### config.mk
export PLATFORM = asap7
export DESIGN_NAME = vector_mem_sequencer
export DESIGN_NICKNAME = d
export VERILOG_FILES = /design/src/rtl/vector_mem_sequencer.sv
export SDC_FILE = /design/constraint.sdc
export NUM_CORES = 1
export LEC_CHECK = 0
export BUFFER_PORTS_ARGS = -buffer_cell BUFx2_ASAP7_75t_R
export CAP_MARGIN = 10
export CORE_MARGIN = 1
export CORE_UTILIZATION = 50
export CORNER = BC
export CTS_CLUSTER_SIZE = 12
export DETAILED_ROUTE_END_ITERATION = 10
export GPL_TIMING_DRIVEN = 0
export PLACE_DENSITY = 0.73
export SYNTH_ARGS = -nofsm -noshare
export SYNTH_HDL_FRONTEND = slang
export SYNTH_SLANG_ARGS = --single-unit
### constraint.sdc
# times in ps, capacitances in fF
create_clock -name clk -period 415 [get_ports clk]
set_input_delay 124.5 -clock clk [delete_from_list [all_inputs] [get_ports clk]]
set_output_delay 124.5 -clock clk [all_outputs]
set_load 0.5 [all_outputs]
### src/rtl/vector_mem_sequencer.sv
// Memory-stage sequencer: drains one LANES*LANE_W vector load/store as LANES byte accesses on a byte RAM.
// Optional misaligned-base rejection is enabled by defining VMEM_ALIGN_CHECK_EN.
module vector_mem_sequencer #(
    parameter int ADDR_W = 12,
    parameter int LANES  = 16,
    parameter int LANE_W = 8
) (
    input  logic                      clk,
    input  logic                      reset,
    input  logic                      req_valid,
    input  logic                      req_write,
    input  logic [ADDR_W-1:0]         req_addr,
    input  logic [LANES*LANE_W-1:0]   req_wdata,
    output logic                      stall,
    output logic                      done,
    output logic [LANES*LANE_W-1:0]   rdata_vec,
    output logic                      rdata_valid,
    output logic                      align_err,
    output logic [ADDR_W-1:0]         mem_addr,
    output logic [LANE_W-1:0]         mem_wdata,
    output logic                      mem_we,
    input  logic [LANE_W-1:0]         mem_rdata
);

    localparam int VEC_W = LANES * LANE_W;
    localparam int LW    = $clog2(LANES);
    localparam logic [LW-1:0] LAST_LANE = LW'(LANES - 1);

    typedef enum logic [2:0] {
        ST_IDLE      = 3'd0,
        ST_WRITE     = 3'd1,
        ST_READ      = 3'd2,
        ST_READ_LAST = 3'd3,
        ST_DONE      = 3'd4
    } state_t;

    state_t                   state_r;
    logic [LW-1:0]            lane_r;
    logic [ADDR_W-1:0]        base_r;
    // Lane 0 goes straight to mem_wdata at accept; only lanes 1..LANES-1 are held.
    logic [VEC_W-LANE_W-1:0]  store_r;
    // Lanes 0..LANES-2 of a load; the last lane is taken directly from mem_rdata.
    logic [VEC_W-LANE_W-1:0]  load_r;
    logic [LW-1:0]            next_lane_s;
    logic [LW-1:0]            prev_lane_s;
    logic                     misaligned_s;

    function automatic logic [LANE_W-1:0] lane_of(input logic [VEC_W-LANE_W-1:0] vec,
                                                  input logic [LW-1:0] idx);
        return vec[idx*LANE_W +: LANE_W];
    endfunction

    // Lane neighbours and alignment decode of the presented request
    always_comb begin
        next_lane_s = lane_r + LW'(1);
        prev_lane_s = lane_r - LW'(1);
`ifdef VMEM_ALIGN_CHECK_EN
        misaligned_s = |req_addr[LW-1:0];
`else
        misaligned_s = 1'b0;
`endif
    end

    assign stall = ((state_r != ST_IDLE) && (state_r != ST_DONE)) ||
                   ((state_r == ST_IDLE) && req_valid);

    // Sequencer FSM with registered memory and result outputs
    always_ff @(posedge clk) begin
        if (reset) begin
            state_r     <= ST_IDLE;
            lane_r      <= {LW{1'b0}};
            base_r      <= {ADDR_W{1'b0}};
            store_r     <= {(VEC_W-LANE_W){1'b0}};
            load_r      <= {(VEC_W-LANE_W){1'b0}};
            done        <= 1'b0;
            rdata_valid <= 1'b0;
            align_err   <= 1'b0;
            mem_we      <= 1'b0;
            mem_addr    <= {ADDR_W{1'b0}};
            mem_wdata   <= {LANE_W{1'b0}};
            rdata_vec   <= {VEC_W{1'b0}};
        end else begin
            done        <= 1'b0;
            rdata_valid <= 1'b0;
            align_err   <= 1'b0;
            case (state_r)
                ST_IDLE: begin
                    if (req_valid) begin
                        base_r  <= req_addr;
                        store_r <= req_wdata[VEC_W-1:LANE_W];
                        lane_r  <= {LW{1'b0}};
                        if (misaligned_s) begin
                            state_r   <= ST_DONE;
                            mem_we    <= 1'b0;
                            done      <= 1'b1;
                            align_err <= 1'b1;
                        end else if (req_write) begin
                            state_r   <= ST_WRITE;
                            mem_we    <= 1'b1;
                            mem_addr  <= req_addr;
                            mem_wdata <= req_wdata[LANE_W-1:0];
                        end else begin
                            state_r   <= ST_READ;
                            mem_we    <= 1'b0;
                            mem_addr  <= req_addr;
                        end
                    end else begin
                        mem_we <= 1'b0;
                    end
                end
                ST_WRITE: begin
                    if (lane_r == LAST_LANE) begin
                        state_r <= ST_DONE;
                        mem_we  <= 1'b0;
                        done    <= 1'b1;
                    end else begin
                        lane_r    <= next_lane_s;
                        mem_we    <= 1'b1;
                        mem_addr  <= base_r + ADDR_W'(next_lane_s);
                        mem_wdata <= lane_of(store_r, lane_r);
                    end
                end
                ST_READ: begin
                    mem_we <= 1'b0;
                    // RAM data lags the address by one cycle, so lane i-1 arrives while lane i is addressed.
                    if (lane_r != {LW{1'b0}}) begin
                        load_r[prev_lane_s*LANE_W +: LANE_W] <= mem_rdata;
                    end
                    if (lane_r == LAST_LANE) begin
                        state_r <= ST_READ_LAST;
                    end else begin
                        lane_r   <= next_lane_s;
                        mem_addr <= base_r + ADDR_W'(next_lane_s);
                    end
                end
                ST_READ_LAST: begin
                    mem_we      <= 1'b0;
                    rdata_vec   <= {mem_rdata, load_r};
                    rdata_valid <= 1'b1;
                    done        <= 1'b1;
                    state_r     <= ST_DONE;
                end
                ST_DONE: begin
                    mem_we  <= 1'b0;
                    state_r <= ST_IDLE;
                end
                default: begin
                    mem_we  <= 1'b0;
                    state_r <= ST_IDLE;
                end
            endcase
        end
    end

endmodule

## Word level (Yosys, flattened, before mapping)

Cells that the tools add are included.

| storage, ports and cells | value |
|---|---|
| bits in registers | 410 |
| bits in latches | 0 |
| bits in writable memories | 0 |
| memory bits (read-only) | 0 |
| memories | 0 |

| cells by class | value |
|---|---|
| $add $sub $neg | 4 |
| multipliers | 0 |
| divide/modulo/power cells | 0 |
| order comparisons | 0 |
| equal/unequal tests | 11 |
| shift operators | 3 |
| mux-type cells | 23 |
| bitwise gates (word level) | 0 |
| reduce and logical (&&, ||, !) cells | 14 |

Operators by type and width:

| cell | number |
|---|---|
| 120-bit bitwise mux | 1 |
| 8-bit by 34-bit variable shift with 120-bit output, first input constant | 1 |
| 120-bit by 8-bit indexed part select with 8-bit output | 1 |
| 8-bit by 34-bit indexed part select with 120-bit output | 1 |
| 7-bit negator with 34-bit output | 1 |
| 12-bit two-way mux | 2 |
| 8-bit two-way mux | 3 |
| 12-bit case mux with 2 select lines | 1 |
| 8-bit case mux with 2 select lines | 1 |
| 12-bit by 4-bit adder with 12-bit output | 1 |
| 2-bit != test, second input constant | 6 |
| 3-bit case mux with 4 select lines | 1 |
| 3-bit two-way mux | 3 |
| 4-bit two-way mux | 2 |
| 4-bit case mux with 2 select lines | 1 |
| 3-bit by 2-bit equality test with 1-bit output, second input constant | 2 |
| 3-bit AND reduction | 2 |
| 1-bit two-way mux | 5 |
| 4-bit by 1-bit adder with 4-bit output, second input constant | 1 |
| 4-bit equality test, second input constant | 1 |
| 1-bit case mux with 2 select lines | 2 |
| 2-bit AND reduction | 2 |
| 4-bit AND reduction | 1 |
| 2-bit nonzero test | 2 |
| 10 further kinds | 11 |

## Logic depth before layout (Yosys ltp)

Gate-level depths: netlist of run 1.

| logic depth | value |
|---|---|
| depth in word-level cells | 4 |
| mapped depth | 12 |
| gate-level depth less buffers | 10 |

## Least setup slack after synthesis of run 1

OpenSTA, ideal clock, no wires.

| timing path | value |
|---|---|
| kind | input to output |
| start point | input port req_valid |
| end point | output port stall |
| data arrival time | 214.9 ps |
| setup slack | 75.6 ps |
| cell stages on the path | 5 |
| cell sequence | BUFx2 NAND2x2 BUFx2 AND3x1 INVx1 |

| between the ends | value |
|---|---|
| word-level cells in the longest chain between the ends | 2 |

Ends and longest elaborated chain:

| what | line | RTL |
|---|---|---|
| start: declaration | 10 | `input logic req_valid,` |
| 1-bit logical AND | 65 | `((state_r == ST_IDLE) && req_valid);` |
| 1-bit logical OR | 64 | `assign stall = ((state_r != ST_IDLE) && (state_r != ST_DONE)) \|\|` |
| end: declaration | 14 | `output logic stall,` |

No other way between the ends.

## Worst setup path after layout of run 1

| timing path | value |
|---|---|
| start point | register state_r[2] |
| end point | output port stall |

| between the ends | value |
|---|---|
| word-level cells in the longest chain between the ends | 3 |

Ends and longest elaborated chain:

| what | line | RTL |
|---|---|---|
| start: declaration | 37 | `state_t state_r;` |
| start signal: assignment | 70 | `state_r <= ST_IDLE;` |
| start signal: assignment | 93 | `state_r <= ST_DONE;` |
| start signal: assignment | 98 | `state_r <= ST_WRITE;` |
| 3-bit != test, or another cell as far along | 64 |  |
| 1-bit logical AND, on equally long branches | 64, 65 |  |
| 1-bit logical OR * | 64 |  |

Every way passes the cells marked *; elsewhere a longest branch is shown, timed or not.

==> results.md, run 1 <==
* Global router's overall resource usage at 0.1293
* Post-Route Skew at around 8.3 ps
* Synth unique cells at 35
* Final TNS setup at 0 ps
* Skew-Pair Late Insertion Delay at between 70 and 80 ps
* Aggregate global routing overflow at 0
* Routed via count divided by cell count at around 7.8
* Number of hold-slack violations in the final timing report at 0
* FILL cells at between 2000 and 3000
* Antenna Violating Nets Remaining at 0
* Setup-violating endpoint count in the final report at 0
* Routed M4 length at around 750 microns
* Reg2reg path depth at 12
* CTS Hold Bufs at 0
* Power per cell area at between 10000 and 15000 nW/um^2
* Critical path capture point type: output pin
* Maximum capacitance violations at 0
* Placement Cell Area at around 290 sq um
* Post-route DRC at 0
* Initial cell density of the core at 0.5038
* H-tree levels at 2
* Predominant post-synthesis flop cell: DFFHQNx1_ASAP7_75t_R
* Max-slew violation count at 0
* DRT Wirelength at 6736 microns
* Top Ports at 305
* Count of routing violations after the opening detailed-route iteration at approximately 450
* Kind of start point of the critical path: flop
* Via count of the first global-routing pass at around 17000
* Average instance area after synthesis at about 0.13 sq um
* DR WL M3 at around 3300 microns
* Synthesis warning total at 1
* Share of cells above drive strength 1 at 0.4507
* Net count after synthesis at ~2100
* Setup CP Type: flop to output pin
* Top post-synthesis cells by area: DFFHQNx1_ASAP7_75t_R, OA211x2_ASAP7_75t_R, NAND2x1_ASAP7_75t_R
* Number of setup buffers added after CTS at 0
* Core Area at 515.6 sq um
* CP max FO at 10
* Die Outline Area at just over 600 sq um
* Multi-input gate area in the final layout at 116.4 sq um
* Port bufs at ~300
* Longest Clk Path Bufs at 3
* Final std cell area, no fill at 300.0 sq um
* Worst IR Drop VDD at around 0.004 V
* Tmin final at approximately 400 ps
* Fraction of registers with async set or reset after synthesis at 0
* Pleak at 204.1 nW
* Fraction of the yosys area taken by sequential cells at 0.4603
* Post-synthesis instance area at between 200 and 300 sq um
* CTS tree: built
* Site Rows at 84
* RSZ-0062 raised after global routing: no
* CP arrival at 274 ps
* Per-cell routed wire length at 2.716 microns
* Critical path required time at around 290 ps
* CTS Root Cell: BUFx8_ASAP7_75t_R
* P&R area growth vs syn at 15.51%
* Number of clock buffers inserted by TritonCTS at 40
* Vias after detailed routing at between 15000 and 20000
* N_diodes at 0
* Maximum clock frequency at between 2 and 3 GHz
* Die Y-Extent at ~25 microns
* Normalized max-slew margin at 0.7918
* Die boundary width at approximately 25 microns
* Number of clock sinks seen by CTS at 410
* Proportion of netlist area held by the largest area contributor at 0.4603
* Clock-pin slew on the worst setup and hold paths at roughly 9.6 ps
* Net count reported at finish at approximately 2500
* M2 Routed Length at approximately 2400 microns
* Maximum number of pins on one net before global-route repair at 13
* WHS Path Cells at 1
* CTS-repair resized insts at 0
* Slew of the pin with the lowest slew margin at around 67 ps
* Cell accounting for the most synthesized area: DFFHQNx1_ASAP7_75t_R
* First-pass detailed-route iteration total at 4
* First-pass GRT wire length at ~10000 microns
* Detailed placement HPWL at roughly 5200 microns
* Global placement routability congestion at around 0.63
* Worst Setup Slack, final at between 15 and 20 ps
* Result of the run: finished, final reports clean
* Share of the clock period used by the worst path after layout at 0.9602
* Synthesis-stage register bit count at between 400 and 500
* Register Area at approximately 120 sq um
* Gate Count Post-Synth at between 1500 and 2000
* Post-place setup slack at about 36 ps
* Path class of the lowest-slack min-delay path: flop to flop
-- path summary, 6_finish.rpt --
path / startpoint / to / slack (ps)
worst max-delay path: state_r[2] / stall / 17
worst min-delay path: mem_addr[0] / mem_addr[0] / 45
worst max register to register: lane_r[0] / mem_addr[11] / 50
worst min register to register: mem_addr[0] / mem_addr[0] / 45
-- flip-flops by register name, indices dropped and copies added (netlist names) --
| name | count |
|---|---|
| load_r | 120 |
| store_r | 120 |
| lane_r | 4 |
| state_r | 3 |
| mem_we | 1 |
| base_r | 12 |
| mem_wdata | 8 |
| mem_addr | 12 |
| rdata_vec | 128 |
| done | 1 |
| rdata_valid | 1 |
-- where the power goes --
group	switching (mW)	total (mW)	internal (mW)
combinational	0.385	0.760	0.375
clock	0.601	1.46	0.863
sequential	0.0637	1.74	1.68
total	1.05	3.97	2.92
-- cell families after synthesis --
| logic type | share of synthesized area |
|---|---|
| XOR/XNOR | 0.006848 |
| AND/OR/NAND/NOR | 0.1873 |
| other | 0.0001684 |
| flip-flops | 0.4603 |
| adder cells (fa/ha/maj) | 0.002077 |
| buffers and inverters | 0.09150 |
| AO/OA/AOI/OAI | 0.2518 |
-- metal layers --
metal,vias to the layer above,share of wire,track usage
M7,-,0,0
M2,10480,0.36,0.2918
M4,253,0.11,0.03448
M5,2,0.036,0.03091
M3,1312,0.49,0.2704
M1,7296,-,-
M6,0,0.00015,0
-- critical path, stage by stage (launching register included) --
cell                  delay [ps]
DFFHQNx1_ASAP7_75t_R          37
BUFx4f_ASAP7_75t_R            19
AND3x1_ASAP7_75t_R            20
BUFx3_ASAP7_75t_R             21
NAND2x2_ASAP7_75t_R           21
BUFx2_ASAP7_75t_R             34
AND3x1_ASAP7_75t_R            20
INVx1_ASAP7_75t_R              9
BUFx2_ASAP7_75t_R             15
-- layout make-up --
class                      count  share of cell area
tap                          168             0.01633
buffer                       182             0.04665
inverter                     223             0.03256
clock buffer                  41             0.04140
tie                            1           0.0001458
multi-input combinational   1151              0.3879
timing repair buffer         301             0.07314
clock inverter                 3            0.003402
sequential                   410              0.3985
-- cell usage in the layout (no fill, tap or decap), types with 29 or more instances in the layout --
master,synthesis,layout
NOR2x1_ASAP7_75t_R,73,73
BUFx3_ASAP7_75t_R,33,33
AND3x1_ASAP7_75t_R,30,30
DFFHQNx1_ASAP7_75t_R,410,410
OA211x2_ASAP7_75t_R,381,381
OA21x2_ASAP7_75t_R,50,50
BUFx16f_ASAP7_75t_R,0,36
OR3x1_ASAP7_75t_R,29,29
AND2x2_ASAP7_75t_R,42,42
NAND2x1_ASAP7_75t_R,324,324
AO21x1_ASAP7_75t_R,115,115
BUFx2_ASAP7_75t_R,144,445
INVx1_ASAP7_75t_R,222,222
-- synthesized netlist by cell type, drive strengths merged, types with 2 or more instances --
library cell / number
AND2: 42
INV: 223
AND4: 10
AND5: 6
NOR2: 73
NAND2: 328
XNOR2: 7
OR3: 30
XOR2: 4
BUF: 182
OR4: 3
AOI21: 4
DFFHQN: 410
OA211: 381
AO221: 19
FA: 2
AO21: 115
OAI21: 16
OA21: 50
AND3: 30
OR2: 24
OAI22: 2
-- per-stage QoR --
stage          utilization  total power, mW  instances  hold slack [ps]
4_1_cts             0.5819            3.969       2480            45.89
2_1_floorplan            -            2.352       1967            39.04
6_report            0.5819            3.965       2480            44.75
5_1_grt             0.5819            4.053       2480            48.02
3_5_place_dp        0.5558            2.535       2436            45.12
3_3_place_gp        0.5558            2.530       2436            45.37
Power figures use the tool's default switching activity.
==> run 2, diff against run 1 <==
- BUFFER_PORTS_ARGS: -buffer_cell BUFx2_ASAP7_75t_R -> -buffer_cell BUFx4_ASAP7_75t_R
==> run 2 against run 1 <==
Net effect: core utilization up 1.7 points; critical endpoint unchanged; die area did not move; largest cell class unchanged; largest power group unchanged; first-iteration DRC count up 21%.
==> results.md, run 2 (synthesized netlist as in run 1, its figures left out) <==
* Port bufs at 301 (unchanged)
* Aggregate global routing overflow at 0 (unchanged)
* Post-placement cell count at 2436 (unchanged)
* Number of setup buffers added after CTS at 0 (unchanged)
* Site Rows at 84 (unchanged)
* Routed via count divided by cell count at 7.725 (-0.94%)
* CP max FO at 10 (unchanged)
* Tmin final at 404.4 ps (+5.889 ps)
* Post-route DRC at 0 (unchanged)
* Setup-violating endpoint count in the final report at 0 (unchanged)
* Number of hold-slack violations in the final timing report at 0 (unchanged)
* DRT Wirelength at 6757 microns (+0.31%)
* Net count reported at finish at 2464 (unchanged)
* Normalized max-slew margin at 0.8053 (+0.01354)
* Longest Clk Path Bufs at 3 (unchanged)
* Critical R2R Launch: lane_r[1]
* Most common cell after layout, fill and taps aside: DFFHQNx1_ASAP7_75t_R
* Cell with the biggest individual delay on the critical path: DFFHQNx1_ASAP7_75t_R
* First-pass GRT wire length at 9939 microns (+0.15%)
* Post-Route Skew at 8.315 ps (+0.06155 ps)
* Number of clock buffers inserted by TritonCTS at 40 (unchanged)
* CTS-repair resized insts at 0 (unchanged)
* Critical path buffer and inverter count at 5 (unchanged)
* FILL cells at 2682 (+0.037%)
* Crit path cell chain: BUFx4f > AND3x1 > BUFx3 > NAND2x2 > BUFx2 > AND3x1 > INVx1 > BUFx4
* Worst IR Drop VDD at 0.004237 V (+3.4%)
* Min-Delay Startpoint: mem_addr[0]
* Skew-Pair Late Insertion Delay at 75 ps (+2 ps)
* Hold_ws at 45.35 ps (+0.6037 ps)
* Critical path required time at 291 ps (about the same)
* Top Ports at 305 (unchanged)
* CTS Hold Bufs at 0 (unchanged)
* Antenna Violating Nets Remaining at 0 (unchanged)
* Top flop regs: rdata_vec: 128 flops, load_r: 120 flops, store_r: 120 flops
* Count of routing violations after the opening detailed-route iteration at 538 (+21%)
* Commonest non-fill, non-tap cells in the layout: DFFHQNx1_ASAP7_75t_R, OA211x2_ASAP7_75t_R, NAND2x1_ASAP7_75t_R
* N_diodes at 0 (unchanged)
* DR WL M3 at 3345 microns (+1.2%)
* Initial cell density of the core at 0.5038 (unchanged)
* Register Area at 119.6 sq um (unchanged)
* Multi-input gate area in the final layout at 116.4 sq um (unchanged)
* Result of the run: finished, final reports clean
* Flip-flop count of the largest register, all copies and words added at 128 (unchanged)
* First-pass detailed-route iteration total at 4 (unchanged)
* Maximum capacitance violations at 0 (unchanged)
* WHS Path Cells at 1 (unchanged)
* Critical path capture point type: output pin
* Max-slew violation count at 0 (unchanged)
* Die boundary width at 24.79 microns (unchanged)
* CP arrival at 280 ps (+6 ps)
* Via count of the first global-routing pass at 17420 (-0.063%)
* Top register by number of flip-flops: rdata_vec
* Detailed placement HPWL at 5241 microns (+0.59%)
* Global router's overall resource usage at 0.1298 (+0.0005283)
* Number of clock sinks seen by CTS at 410 (unchanged)
* Setup CP Type: flop to output pin
* Slew of the pin with the lowest slew margin at 62.30 ps (-4.331 ps)
* RSZ-0062 raised after global routing: no
* Path class of the lowest-slack min-delay path: flop to flop
* Maximum number of pins on one net before global-route repair at 13 (unchanged)
* Share of cells above drive strength 1 at 0.4507 (unchanged)
* P&R area growth vs syn at 18.89%
* Clock-pin slew on the worst setup and hold paths at 10 ps (about the same)
* CTS Root Cell: BUFx8_ASAP7_75t_R
* H-tree levels at 2 (unchanged)
* M2 Routed Length at 2404 microns (-1.5%)
* Die Y-Extent at 24.79 microns (unchanged)
* Fin cells at 2480 (unchanged)
* Per-cell routed wire length at 2.725 microns (+0.31%)
* CTS tree: built
* Post-route total power at 4.011 mW (+1.1%)
* Reg2reg path depth at 12 (unchanged)
* Pleak at 214.4 nW (+5.1%)
* Longest individual stage delay on the worst path at 36 ps (about the same)
* Die Outline Area at 614.6 sq um (unchanged)
* Worst reg-to-reg setup slack at 51 ps (about the same)
* Kind of start point of the critical path: flop
* Most frequent CP cell: AND3x1_ASAP7_75t_R
* Maximum clock frequency at 2.473 GHz (-1.5%)
* Core Area at 515.6 sq um (unchanged)
* Global placement routability congestion at 0.6297 (+0.45%)
* Hold-critical path endpoint: mem_addr[0]
* Final TNS setup at 0 ps (unchanged)
* Share of the clock period used by the worst path after layout at 0.9744 (+0.01419)
* Vias after detailed routing at 19160 (-0.94%)
* Reg-to-reg critical path endpoint: mem_addr[11]
* Kind of cell with the highest combined delay on the critical path: buffers and inverters
* Utilization of the core after routing at 0.5989 (+0.01702)
* Power per cell area at 12990 nW/um^2 (-1.7%)
* Routed M4 length at 770 microns (+2.9%)
[run 2: changes by cell type in the layout (fill, tap and decap cells not counted)]
cell	before	now
BUFx2_ASAP7_75t_R	445	144
BUFx4_ASAP7_75t_R	0	301
[run 2: cell type report]
cell class	instances	share of cell area
sequential	410	0.3872
multi-input combinational	1151	0.3769
timing repair buffer	301	0.09948
buffer	182	0.04533
clock buffer	41	0.04023
inverter	223	0.03163
tap	168	0.01586
clock inverter	3	0.003305
tie	1	0.0001416
[run 2: how the worst max path moves through the flow]
| stage | startpoint | to | slack [ps] | depth (start not counted) |
|---|---|---|---|---|
| 2_1_floorplan | req_valid | stall | 76 | 5 |
| 3_3_place_gp | req_valid | stall | 30 | 6 |
| 3_5_place_dp | req_valid | stall | 31 | 6 |
| 4_1_cts | state_r[2] | stall | 10 | 8 |
| 5_1_grt | state_r[2] | stall | 1 | 8 |
| 6_report | state_r[2] | stall | 11 | 8 |
[run 2: worst register-to-register path, stage by stage (launching register included)]
cell and delay, ps:
DFFHQNx1_ASAP7_75t_R 37, BUFx4f_ASAP7_75t_R 17, BUFx2_ASAP7_75t_R 33, BUFx2_ASAP7_75t_R 36
XNOR2x2_ASAP7_75t_R 38, FAx1_ASAP7_75t_R 31, INVx1_ASAP7_75t_R 18, FAx1_ASAP7_75t_R 27
INVx1_ASAP7_75t_R 13, MAJx2_ASAP7_75t_R 28, OR4x1_ASAP7_75t_R 30, XOR2x2_ASAP7_75t_R 25
AO221x1_ASAP7_75t_R 20
[run 2: metal layers]
layer / track usage / vias up / part of all wire
M2: 0.2880 / 10330 / 0.36
M1: - / 7295 / -
M6: 0 / 0 / 0
M3: 0.2750 / 1296 / 0.50
M4: 0.03523 / 236 / 0.11
M7: 0 / - / 0
M5: 0.03111 / 2 / 0.035
[run 2: power by group]
part | internal [mW] | switching, mW
clock | 0.863 | 0.602
combinational | 0.420 | 0.385
sequential | 1.68 | 0.0640
total | 2.96 | 1.05
[run 2: stage by stage]
stage	worst slack (ps)	area, sq um
global placement	29.82	295.4
detailed placement	30.73	295.4
floorplan	75.56	259.7
CTS	9.764	308.8
finish	10.63	308.8
global route	1.162	308.8
==> run 3, diff against run 2 <==
- CAP_MARGIN: 10 -> 30
- CORE_ASPECT_RATIO: not set -> 0.6
==> run 3 against run 2 <==
Net effect: hold slack worse by 4.8 ps; setup slack better by 7.5 ps; core utilization about the same; fmax rose by 1.9%; clock skew grew 1.9 ps; design area about the same; clock power hardly changed; non-clock buffer count unchanged; combinational power increased by 2%; critical endpoint unchanged; global-route usage grew 0.58 points; first-iteration DRC count grew 6.9%.
==> results.md, run 3 (synthesized netlist as in run 1, its figures left out) <==
* Result of the run: finished, final reports clean
* Post-place setup slack at 36.70 ps (+5.977 ps)
* DRT Wirelength at 7228 microns (+7.0%)
* Hold-critical path endpoint: mem_addr[0]
* Die Outline Area at 617.6 sq um (+0.48%)
* H-tree levels at 2 (unchanged)
* CTS-repair resized insts at 0 (unchanged)
* Site Rows at 65 (-23%)
* Net count reported at finish at 2464 (unchanged)
* Vias after detailed routing at 20130 (+5.0%)
* CTS Hold Bufs at 0 (unchanged)
* Global routing usage on M4 at 0.06277 (+0.02754)
* Pleak at 214.4 nW (about the same)
* M3 track utilization from global routing at 0.2344 (-0.04056)
* Normalized max-slew margin at 0.8025 (-0.002787)
* CP arrival at 272 ps (-8 ps)
* Critical path capture point type: output pin
* Critical path required time at 291 ps (about the same)
* Longest Clk Path Bufs at 3 (unchanged)
* Clock-pin slew on the worst setup and hold paths at 10 ps (about the same)
* Placement Cell Area at 295.2 sq um (about the same)
* Global placement routability congestion at 0.6106 (-3.0%)
* Most frequent CP cell: AND3x1_ASAP7_75t_R
* Longest individual stage delay on the worst path at 37 ps (about the same)
* Maximum clock frequency at 2.520 GHz (+1.9%)
* Fin cells at 2475 (-0.20%)
* Busiest layer in global routing: M2
* Tmin final at 396.9 ps (-7.519 ps)
* Maximum capacitance violations at 0 (unchanged)
* Kind of start point of the critical path: flop
* Die Y-Extent at 19.65 microns (-21%)
* CP max FO at 10 (unchanged)
* Worst reg-to-reg setup slack at 47 ps (-4 ps)
* Final TNS setup at 0 ps (unchanged)
* First-pass GRT wire length at 10370 microns (+4.3%)
* Setup-violating endpoint count in the final report at 0 (unchanged)
* Routed via count divided by cell count at 8.131 (+5.3%)
* Path class of the lowest-slack min-delay path: flop to flop
* Max-slew violation count at 0 (unchanged)
* Global router's overall resource usage at 0.1357 (+0.005849)
* Critical path buffer and inverter count at 5 (unchanged)
* Number of hold-slack violations in the final timing report at 0 (unchanged)
* Number of setup buffers added after CTS at 0 (unchanged)
* RSZ-0062 raised after global routing: no
* First-pass detailed-route iteration total at 4 (unchanged)
* Kind of cell with the highest combined delay on the critical path: buffers and inverters
* Detailed placement HPWL at 5539 microns (+5.7%)
* Power per cell area at 13070 nW/um^2 (+0.64%)
* Post-route DRC at 0 (unchanged)
* Post-route total power at 4.035 mW (+0.61%)
* N_diodes at 0 (unchanged)
* Aggregate global routing overflow at 0 (unchanged)
* Worst IR Drop VDD at 0.004799 V (+13%)
* Crit path cell chain: BUFx4f > AND3x1 > BUFx3 > NAND2x2 > BUFx2 > AND3x1 > INVx1 > BUFx4
* Share of the clock period used by the worst path after layout at 0.9563 (-0.01812)
* Most common cell after layout, fill and taps aside: DFFHQNx1_ASAP7_75t_R
* Commonest non-fill, non-tap cells in the layout: DFFHQNx1_ASAP7_75t_R, OA211x2_ASAP7_75t_R, NAND2x1_ASAP7_75t_R
* Top flop regs: rdata_vec: 128 flops, load_r: 120 flops, store_r: 120 flops
* Min-Delay Startpoint: mem_addr[0]
* Final std cell area, no fill at 308.7 sq um (about the same)
* Hold_ws at 40.58 ps (-4.766 ps)
* Top register by number of flip-flops: rdata_vec
* CTS tree: built
* Skew-Pair Late Insertion Delay at 74 ps (about the same)
* Reg2reg path depth at 12 (unchanged)
* Flip-flop count of the largest register, all copies and words added at 128 (unchanged)
* CTS Root Cell: BUFx8_ASAP7_75t_R
* Worst Setup Slack, final at 18.15 ps (+7.519 ps)
* Post-placement cell count at 2431 (-0.21%)
* Global Route M2 Usage at 0.3424 (+0.05447)
* Number of clock sinks seen by CTS at 410 (unchanged)
* Share of cells above drive strength 1 at 0.4507 (unchanged)
* Count of routing violations after the opening detailed-route iteration at 575 (+6.9%)
* Core Area at 515.5 sq um (about the same)
* Via count of the first global-routing pass at 17960 (+3.1%)
* Top Ports at 305 (unchanged)
* Antenna Violating Nets Remaining at 0 (unchanged)
* Die boundary width at 31.42 microns (+27%)
* Setup CP Type: flop to output pin
* Initial cell density of the core at 0.5038 (about the same)
* Utilization of the core after routing at 0.5988 (about the same)
* Slew of the pin with the lowest slew margin at 63.19 ps (+0.8919 ps)
* WHS Path Cells at 1 (unchanged)
* Port bufs at 301 (unchanged)
* Reg-to-reg critical path endpoint: mem_addr[11]
* P&R area growth vs syn at 18.85% (about the same)
* Cell with the biggest individual delay on the critical path: DFFHQNx1_ASAP7_75t_R
* Per-cell routed wire length at 2.920 microns (+7.2%)
* Critical R2R Launch: lane_r[0]
* Number of clock buffers inserted by TritonCTS at 40 (unchanged)
* Post-Route Skew at 10.22 ps (+1.904 ps)
* Maximum number of pins on one net before global-route repair at 13 (unchanged)
==> run 3: layer usage <==
layer  vias up  wire (microns)
M6           0               0
M1        7296               -
M2       10770            2887
M4         334            1077
M7           -               0
M3        1723            2963
M5           2             299
==> run 3: final cells by class <==
class	count	area, sq um
clock buffer	41	12.42
buffer	182	14.00
fill	2675	206.8
tap	163	4.753
timing repair buffer	301	30.72
clock inverter	3	1.079
inverter	223	9.769
tie	1	0.04374
multi-input combinational	1151	116.4
sequential	410	119.6
==> run 3: worst max path at each step <==
stage                           from  endpoint  slack (ps)  cells after the start
final                     state_r[2]     stall          18                      8
after global routing      state_r[0]     stall          10                      8
after CTS                 state_r[0]     stall          18                      8
after detailed placement   req_valid     stall          37                      6
after global placement     req_valid     stall          36                      6
after floorplan            req_valid     stall          76                      5
==> run 3: power by group <==
part | switching [mW] | internal, mW | total [mW] | leakage [nW]
Clock | 0.606 | 0.864 | 1.47 | 13.2
Sequential | 0.0633 | 1.68 | 1.74 | 67.0
Combinational | 0.404 | 0.420 | 0.824 | 134
